File: config.mk
export PLATFORM = ihp-sg13g2
export DESIGN_NAME = ula_seq
export DESIGN_NICKNAME = d
export VERILOG_FILES = /design/src/rtl/ula_seq_pkg.sv /design/src/rtl/ula_seq_muldiv.sv /design/src/rtl/ula_seq.sv
export SDC_FILE = /design/constraint.sdc
export NUM_CORES = 1
export LEC_CHECK = 0
export BUFFER_PORTS_ARGS = -buffer_cell sg13g2_buf_2
export CELL_PAD_IN_SITES_DETAIL_PLACEMENT = 2
export CELL_PAD_IN_SITES_GLOBAL_PLACEMENT = 2
export CORE_MARGIN = 17
export CORE_UTILIZATION = 38
export CTS_CLUSTER_SIZE = 8
export DETAILED_ROUTE_END_ITERATION = 8
export PLACE_DENSITY_LB_ADDON = 0.1
export SYNTH_ARGS = -nofsm -noshare
export SYNTH_HDL_FRONTEND = slang
export SYNTH_SLANG_ARGS = --single-unit
File: constraint.sdc
create_clock -name clk -period 2.1 [get_ports clk]
set_input_delay 0.21 -clock clk [delete_from_list [all_inputs] [get_ports clk]]
set_output_delay 0.21 -clock clk [all_outputs]
set_load 0.01 [all_outputs]
File: src/rtl/ula_seq_pkg.sv
// Shared opcode constants, FSM state encoding and default width for ula_seq.
package ula_seq_pkg;

   localparam int unsigned DefaultWidth = 8;

   localparam int unsigned OpAdd = 0;
   localparam int unsigned OpSub = 1;
   localparam int unsigned OpAnd = 2;
   localparam int unsigned OpOr  = 3;
   localparam int unsigned OpMul = 4;
   localparam int unsigned OpDiv = 5;
   localparam int unsigned OpXor = 6;

   typedef enum logic [1:0] {
      StIdle,
      StExec,
      StDone
   } state_t;

endpackage

File: src/rtl/ula_seq_muldiv.sv
// Iterative shift-add multiplier and restoring divider, WIDTH steps per operation.
// The divider is only built when ULA_SEQ_DIV_EN is defined.
module ula_seq_muldiv
   import ula_seq_pkg::*;
#(
   parameter int unsigned WIDTH = DefaultWidth
) (
   input  logic             clk,
   input  logic             rst_n,
   input  logic             start,
   input  logic             is_div,
   input  logic [WIDTH-1:0] a,
   input  logic [WIDTH-1:0] b,
   output logic             done,
   output logic [WIDTH-1:0] result,
   output logic             ovf
);

   localparam int unsigned CW = $clog2(WIDTH + 1);

   // acc holds {partial product, multiplier} or {remainder, quotient}
   logic [2*WIDTH-1:0] acc;
   logic [2*WIDTH-1:0] acc_next;
   logic [2*WIDTH-1:0] mul_next;
   logic [2*WIDTH-1:0] div_next;
   logic [WIDTH-1:0]   opb;
   logic [WIDTH:0]     add_hi;
   logic               div_mode;
   logic               busy;
   logic [CW-1:0]      cnt;

   always_comb begin
      add_hi   = {1'b0, acc[2*WIDTH-1:WIDTH]} + (acc[0] ? {1'b0, opb} : '0);
      mul_next = {add_hi, acc[WIDTH-1:1]};
   end

`ifdef ULA_SEQ_DIV_EN
   logic [WIDTH:0] shifted;
   logic [WIDTH:0] trial;

   always_comb begin
      shifted  = {acc[2*WIDTH-1:WIDTH], acc[WIDTH-1]};
      trial    = shifted - {1'b0, opb};
      div_next = {(trial[WIDTH] ? shifted[WIDTH-1:0] : trial[WIDTH-1:0]),
                  acc[WIDTH-2:0], ~trial[WIDTH]};
   end
`else
   assign div_next = mul_next;
`endif

   // Result is taken from the final step so the top can latch it on the last EXEC edge
   assign acc_next = div_mode ? div_next : mul_next;
   assign result   = acc_next[WIDTH-1:0];
   assign ovf      = div_mode ? 1'b0 : |acc_next[2*WIDTH-1:WIDTH];
   assign done     = busy && (cnt == CW'(WIDTH - 1));

   always_ff @(posedge clk) begin
      if (!rst_n) begin
         acc      <= '0;
         opb      <= '0;
         div_mode <= 1'b0;
         busy     <= 1'b0;
         cnt      <= '0;
      end else if (start) begin
         acc      <= {{WIDTH{1'b0}}, (is_div ? a : b)};
         opb      <= is_div ? b : a;
         div_mode <= is_div;
         busy     <= 1'b1;
         cnt      <= '0;
      end else if (busy) begin
         acc <= acc_next;
         cnt <= cnt + 1'b1;
         if (done) begin
            busy <= 1'b0;
         end
      end
   end

endmodule

File: src/rtl/ula_seq.sv
// Sequential ALU with valid/ready handshakes; MUL/DIV run in ula_seq_muldiv.
// Divider enabled by defining ULA_SEQ_DIV_EN; otherwise opcode 5 acts as reserved.
module ula_seq
   import ula_seq_pkg::*;
#(
   parameter int unsigned WIDTH = DefaultWidth,
   parameter int unsigned OPW   = 3
) (
   input  logic             clk,
   input  logic             rst_n,
   input  logic             in_valid,
   output logic             in_ready,
   input  logic [WIDTH-1:0] operator1,
   input  logic [WIDTH-1:0] operator2,
   input  logic [OPW-1:0]   operation_alu,
   output logic             out_valid,
   input  logic             out_ready,
   output logic [WIDTH-1:0] result_alu,
   output logic             overflow
);

   state_t           state;
   logic [WIDTH:0]   sum;
   logic [WIDTH-1:0] simple_res;
   logic             simple_ovf;
   logic             use_md;
   logic             is_div;
   logic             md_start;
   logic             md_done;
   logic [WIDTH-1:0] md_result;
   logic             md_ovf;

   always_comb begin
      sum        = {1'b0, operator1} + {1'b0, operator2};
      simple_res = '0;
      simple_ovf = 1'b1;
      use_md     = 1'b0;
      is_div     = 1'b0;
      case (operation_alu)
         OPW'(OpAdd): begin simple_res = sum[WIDTH-1:0];        simple_ovf = sum[WIDTH];             end
         OPW'(OpSub): begin simple_res = operator1 - operator2; simple_ovf = operator1 < operator2;  end
         OPW'(OpAnd): begin simple_res = operator1 & operator2; simple_ovf = 1'b0;                  end
         OPW'(OpOr):  begin simple_res = operator1 | operator2; simple_ovf = 1'b0;                  end
         OPW'(OpXor): begin simple_res = operator1 ^ operator2; simple_ovf = 1'b0;                  end
         OPW'(OpMul): use_md = 1'b1;
         OPW'(OpDiv): begin
`ifdef ULA_SEQ_DIV_EN
            if (operator2 == '0) begin
               simple_res = '1;
            end else begin
               use_md = 1'b1;
               is_div = 1'b1;
            end
`else
            simple_res = '0;
`endif
         end
         default: ;
      endcase
   end

   assign in_ready  = (state == StIdle);
   assign out_valid = (state == StDone);
   assign md_start  = in_ready && in_valid && use_md;

   ula_seq_muldiv #(
      .WIDTH (WIDTH)
   ) u_muldiv (
      .clk    (clk),
      .rst_n  (rst_n),
      .start  (md_start),
      .is_div (is_div),
      .a      (operator1),
      .b      (operator2),
      .done   (md_done),
      .result (md_result),
      .ovf    (md_ovf)
   );

   always_ff @(posedge clk) begin
      if (!rst_n) begin
         state      <= StIdle;
         result_alu <= '0;
         overflow   <= 1'b0;
      end else begin
         case (state)
            StIdle: begin
               if (in_valid) begin
                  if (use_md) begin
                     state <= StExec;
                  end else begin
                     state      <= StDone;
                     result_alu <= simple_res;
                     overflow   <= simple_ovf;
                  end
               end
            end
            StExec: begin
               if (md_done) begin
                  state      <= StDone;
                  result_alu <= md_result;
                  overflow   <= md_ovf;
               end
            end
            StDone: begin
               if (out_ready) begin
                  state <= StIdle;
               end
            end
            default: state <= StIdle;
         endcase
      end
   end

endmodule

==> results of run 1 <==
[power by group]
| group | switching, mW | internal [mW] | total, mW |
|---|---|---|---|
| registers | 0.0137 | 1.06 | 1.08 |
| clock network | 0.186 | 0.157 | 0.344 |
| logic | 0.190 | 0.114 | 0.303 |
| total | 0.390 | 1.33 | 1.72 |
[state kept, by name, indices dropped and copies added (netlist names)]
register       count
state              2
u_muldiv.opb       8
u_muldiv.busy      1
overflow           1
u_muldiv.acc      16
u_muldiv.cnt       4
result_alu         8
[path summary, 6_finish.rpt]
kind | startpoint | endpoint | slack (ns) | cells after the start
worst max register to register | u_muldiv.opb[0] | u_muldiv.acc[14] | 0.38 | 9
worst max-delay path | u_muldiv.opb[0] | u_muldiv.acc[14] | 0.38 | 9
worst min register to register | result_alu[1] | result_alu[1] | 0.30 | 2
worst min-delay path | rst_n | result_alu[5] | 0.19 | 2
[area by class of cell]
class                           count  area (µm²)
Clock buffer                        9         131
Fill cell                        1198        9200
Inverter                           18        98.0
Multi-Input combinational cell    402        3900
Sequential cell                    40        1960
Tie cell                           40         290
Timing Repair Buffer               72         584
[critical path, cell delays in order (launching register included)]
cell,delay (ns)
dfrbpq_1,0.21
a22oi_1,0.18
nor4_1,0.10
or4_1,0.28
o21ai_1,0.23
a21oi_1,0.13
a21oi_2,0.14
o21ai_1,0.12
a21o_1,0.14
a21oi_1,0.06
[cell usage in the layout (no fill, tap or decap), types with 15 or more instances in the layout]
master | synthesis | final
a21oi_1 | 53 | 53
a221oi_1 | 18 | 18
and2_1 | 15 | 15
buf_1 | 33 | 38
buf_2 | 9 | 34
dfrbpq_1 | 40 | 40
inv_1 | 18 | 18
nand2_1 | 57 | 57
nand2b_1 | 15 | 15
nor2_1 | 64 | 64
nor2b_1 | 16 | 16
o21ai_1 | 50 | 50
tiehi | 1 | 40
[layer usage]
metal | GRT usage | vias to the layer above | part of all wire
Metal1 | - | 1883 | -
Metal2 | 0.218 | 1589 | 0.56
Metal3 | 0.128 | 41 | 0.43
Metal4 | 0 | 0 | 0.0077
Metal5 | 0 | - | 0
[cells by family after synthesis]
kind of cell	Yosys count	share of synthesized area
xor gates and xnor gates	25	0.0564
muxes	8	0.0226
buffers and inverters	66	0.0878
and+or+nand+nor	229	0.305
other	1	0.00113
DFF	40	0.305
AOI/OAI and AO/OA	140	0.223
[synth_stat cells (all sizes together) (4+ instances only)]
master and count:
nor2 64, nand2 58, a21oi 55, o21ai 50, buf 48, dfrbpq 40, a221oi 18, inv 18
nor2b 18, and2 15, nand2b 15, nand3 14, nor3 14, xnor2 13, a21o 12, xor2 12
nor4 10, mux2 8, nand4 6, a22oi 5, or2 4
[stage by stage]
stage                      util  instance area (µm²)  worst slack (ns)
final                     0.431                 6960             0.384
after global routing      0.431                 6960             0.226
after floorplan               -                 6710             0.557
after global placement    0.423                 6830             0.296
after CTS                 0.431                 6960             0.378
after detailed placement  0.423                 6830             0.242
==> summary.txt, run 1 <==
Drt
  – Vias: 3513
  – Metal4 routed WL: 124 µm
  – DR pass1 iterations: 4
  – Wire length on Metal3: 6920 µm
  – DRT iter0 DRCs: 175
  – Metal2 WL: 9070 µm
  – Drt total wl: 16100 µm
  – Post-route ant nets: 0
  – Vias per std cell: 6.05
  – Wirelength per Cell: 27.7 µm
  – DR DRC count: 0

Timing
  – Final setup vio count: 0
  – RSZ-0062 raised after global routing: no
  – Hold WS: 0.188 ns
  – Fin crit share: 0.817
  – Final setup TNS: 0 ns
  – Transition time of the tightest slew-check pin: 0.393 ns
  – Relative slew slack: 0.843
  – Max Fclk: 583 MHz
  – Crit path time final: 1.72 ns
  – Slew Viols, Final: 0
  – Setup Skew: 0.00876 ns
  – Fin. Hold Viols: 0
  – Pins over their fanout limit: 0

Critical path
  – Arrival time at the worst endpoint: 1.82 ns
  – CP Class: reg2reg
  – Crit. End Element: register
  – Startpoint types: register
  – Top fanout value on the critical path: 5
  – Worst EP required: 2.21 ns

Synth
  – Yosys reg bits: 40
  – Register area share after synthesis: 0.305
  – Top cell type by total area after synthesis: dfrbpq_1
  – Top cell type's share of synthesized area: 0.305
  – Mean Syn Cell Area: 12.6 µm²
  – Synth area leaders: dfrbpq_1 30%, a21oi_1 7.5%, nor2_1 7.2%, o21ai_1 7.1%, nand2_1 6.4%
  – Post-Syn Area: 0.00643 mm²
  – Syn Inst Count: 509
  – Synth warn: 1
  – Top_reg_cell synth: dfrbpq_1
  – Synth cell types: 36

Cells and area
  – Non-Filler Instances: 581
  – Share of layout cells above drive strength 1: 0.0861
  – Final-stage net count: 606
  – Antenna cell count: 0
  – Area Growth Syn to Fin: 8.27%

Die
  – Initial core utilization: 0.398
  – Area of the core: 0.0162 mm²
  – Die Height: 164 µm
  – DIE AREA: 0.0269 mm²
  – Row count: 33
  – N_taps: 0
  – Ports: 34
  – Die extent in x: 164 µm

Clock tree
  – Clock tree root buffer cell: buf_4
  – H-tree Lvls: 3
  – Reg clk slew, reported paths: 0.05 ns
  – CTS max path bufs: 2
  – Total clock buffers created by CTS: 9
  – Hold buffers post-CTS: 0
  – Clk Latency, worst-skew pair: 0.23 ns
  – Post-CTS setup buffers: 0
  – CTS Sinks: 40
  – Cts repair resizes: 0
  – TritonCTS clock tree: done

Pwr
  – Pwr Density: 247 mW/mm²
  – Static Leak: 571 nW
  – PnR Total Power: 1.72 mW
  – Max IR drop VDD: 6.27 mV

Placement
  – Dpl cells: 572
  – Post-DP HPWL: 13000 µm
  – Port Buffers: 33
  – GP Congestion: 0.468

Global route
  – Largest net degree at the start of global routing: 9
  – GRT Util Overall: 0.0839
  – Number of global-route vias before repair: 3842
  – Final global-route overflow total: 0
  – Initial antenna violation count: 0
  – First-pass GRT wire length: 25900 µm

Worst hold path
  – Hold Crit Class: in2reg

Status
  – Status: finished, final reports clean

Flow run
  – Max-cap viol count: 0
No activity file was read; power rests on OpenSTA's default activity.
==> run 2: changes to the inputs <==
==> constraint.sdc (replaced) <==
create_clock -name clk -period 1.7 [get_ports clk]
set_input_delay 0.17 -clock clk [delete_from_list [all_inputs] [get_ports clk]]
set_output_delay 0.17 -clock clk [all_outputs]
set_load 0.01 [all_outputs]
==> run 2 against run 1 <==
Against the previous run: clock power rose by 23%; flip-flop and latch count did not move; fmax rose by 1.6%; critical path depth rose by 2; power rose by 24%; clock skew fell by 0.0012 ns; global-route usage rose by 0.39 points; die area did not move; first-iteration DRC count fell by 4.6%; setup slack got worse by 0.37 ns; non-clock buffer count rose by 34; critical endpoint unchanged.
==> summary.txt, run 2 (same netlist as run 1, synthesis figures left out) <==
Cells and area
  – Max reg flops: 16 (unchanged)
  – Share of layout cells above drive strength 1: 0.101 (+0.0148)
  – Final instance area: 0.00726 mm² (+4.3%)
  – Register area: 0.00197 mm² (+0.37%)
  – Filler instances: 1164 (-2.8%)
  – Multi-input gate area: 0.00394 mm² (+1.0%)
  – Final-stage net count: 640 (+5.6%)
  – Antenna cell count: 0 (unchanged)
  – Largest registers: u_muldiv.acc (16), result_alu (8), u_muldiv.opb (8)
  – Most frequent cells in the layout: 70 x buf_1, 63 x nor2_1, 56 x nand2_1, 53 x a21oi_1, 50 x o21ai_1
  – Area Growth Syn to Fin: 12.9%
  – Largest Register: u_muldiv.acc
  – Fin util: 0.449 (+0.0184)
  – Most common cell after layout, fill and taps aside: buf_1

Critical path
  – Arrival time at the worst endpoint: 1.79 ns (-0.03 ns)
  – Worst EP required: 1.80 ns (-0.41 ns)
  – CP Class: reg2reg
  – Crit Reg-Reg Startpoint: u_muldiv.opb[2]
  – Crit. End Element: register
  – Startpoint types: register
  – Top fanout value on the critical path: 5 (unchanged)
  – Critical path startpoint: u_muldiv.opb[2]

Global route
  – Largest net degree at the start of global routing: 9 (unchanged)
  – First-pass GRT wire length: 27100 µm (+4.7%)
  – GRT Util Overall: 0.0877 (+0.00387)
  – Number of global-route vias before repair: 4018 (+4.6%)
  – Final global-route overflow total: 0 (unchanged)
  – Initial antenna violation count: 0 (unchanged)

Timing
  – Fin crit share: 0.993 (+0.177)
  – Pins over their fanout limit: 0 (unchanged)
  – Transition time of the tightest slew-check pin: 0.324 ns (-0.0682 ns)
  – Crit path time final: 1.69 ns (-0.0267 ns)
  – Relative slew slack: 0.871 (+0.0272)
  – Final setup vio count: 0 (unchanged)
  – Final setup TNS: 0 ns (unchanged)
  – Setup Skew: 0.00759 ns (-0.00117 ns)
  – Fin. Hold Viols: 0 (unchanged)
  – Setup ws final: 0.0112 ns (-0.373 ns)
  – Slew Viols, Final: 0 (unchanged)
  – Max Fclk: 592 MHz (+1.6%)

Clock tree
  – Clock tree root buffer cell: buf_4
  – Total clock buffers created by CTS: 9 (unchanged)
  – Clk Latency, worst-skew pair: 0.23 ns (about the same)
  – CTS Sinks: 40 (unchanged)
  – CTS max path bufs: 2 (unchanged)
  – H-tree Lvls: 3 (unchanged)
  – Reg clk slew, reported paths: 0.05 ns (about the same)
  – TritonCTS clock tree: done

Drt
  – Drt total wl: 17000 µm (+5.7%)
  – Vias: 3717 (+5.8%)
  – DR pass1 iterations: 4 (unchanged)
  – Vias per std cell: 6.04 (about the same)
  – DRT iter0 DRCs: 167 (-4.6%)
  – DR DRC count: 0 (unchanged)
  – Post-route ant nets: 0 (unchanged)
  – Wirelength per Cell: 27.7 µm (-0.19%)

Die
  – Initial core utilization: 0.398 (unchanged)
  – Die extent in x: 164 µm (unchanged)
  – Die Height: 164 µm (unchanged)
  – Area of the core: 0.0162 mm² (unchanged)
  – N_taps: 0 (unchanged)
  – Row count: 33 (unchanged)
  – Ports: 34 (unchanged)
  – DIE AREA: 0.0269 mm² (unchanged)

Pwr
  – PnR Total Power: 2.14 mW (+24%)
  – Pwr Density: 295 mW/mm² (+19%)
  – Max IR drop VDD: 3.63 mV (-42%)
  – Static Leak: 559 nW (-2.1%)

Worst hold path
  – Hold Crit Class: in2reg
  – HP Start: out_ready

Placement
  – Post-Place Setup Slack: -0.0499 ns (-0.292 ns)
  – GP Congestion: 0.470 (+0.36%)
  – Port Buffers: 33 (unchanged)
  – Post-DP HPWL: 13300 µm (+2.0%)
  – Area post-placement: 0.00703 mm² (+2.9%)

Status
  – Status: finished, final reports clean

Flow run
  – Max-cap viol count: 0 (unchanged)
[run 2: cell type report]
type                            instances  share of cell area
Clock buffer                            9              0.0180
Sequential cell                        40               0.271
Timing Repair Buffer                  106               0.115
Tie cell                               40              0.0400
Multi-Input combinational cell        402               0.543
Inverter                               18              0.0135
[run 2: critical path: stages, from the launching register on]
cell	delay, ns
dfrbpq_1	0.24
nor2_1	0.18
nor4_2	0.08
or4_1	0.26
o21ai_1	0.14
buf_1	0.11
nand2_2	0.08
a21oi_2	0.13
buf_1	0.11
a21o_1	0.10
a21o_1	0.07
a21oi_1	0.06
[run 2: metal layers]
layer	GRT usage	routed length, µm	vias up
Metal1	-	-	1951
Metal3	0.137	7210	41
Metal4	0	187	0
Metal2	0.223	9620	1725
Metal5	0	0	-
[run 2: repair_timing]
action                     4_1_cts  5_1_grt
hold buffers                     0        0
setup endpoints to repair        0        5
resized for setup                0       12
setup buffers                    0        7
[run 2: power breakdown]
group          internal, mW  switching, mW
Clock                 0.194          0.227
Combinational         0.150          0.242
Sequential             1.31         0.0168
Total                  1.66          0.486
[run 2: metrics by stage]
| stage | std cells | hold slack [ns] |
|---|---|---|
| 2_1_floorplan | 548 | 0.299 |
| 3_3_place_gp | 599 | 0.287 |
| 3_5_place_dp | 599 | 0.311 |
| 4_1_cts | 608 | 0.130 |
| 5_1_grt | 615 | 0.118 |
| 6_report | 615 | 0.143 |
[run 2: final timing paths]
kind,cells after the start,endpoint,slack [ns]
max reg2reg,11,u_muldiv.acc[14],0.01
min,3,state[1],0.14
max,11,u_muldiv.acc[14],0.01
min reg2reg,2,result_alu[1],0.32
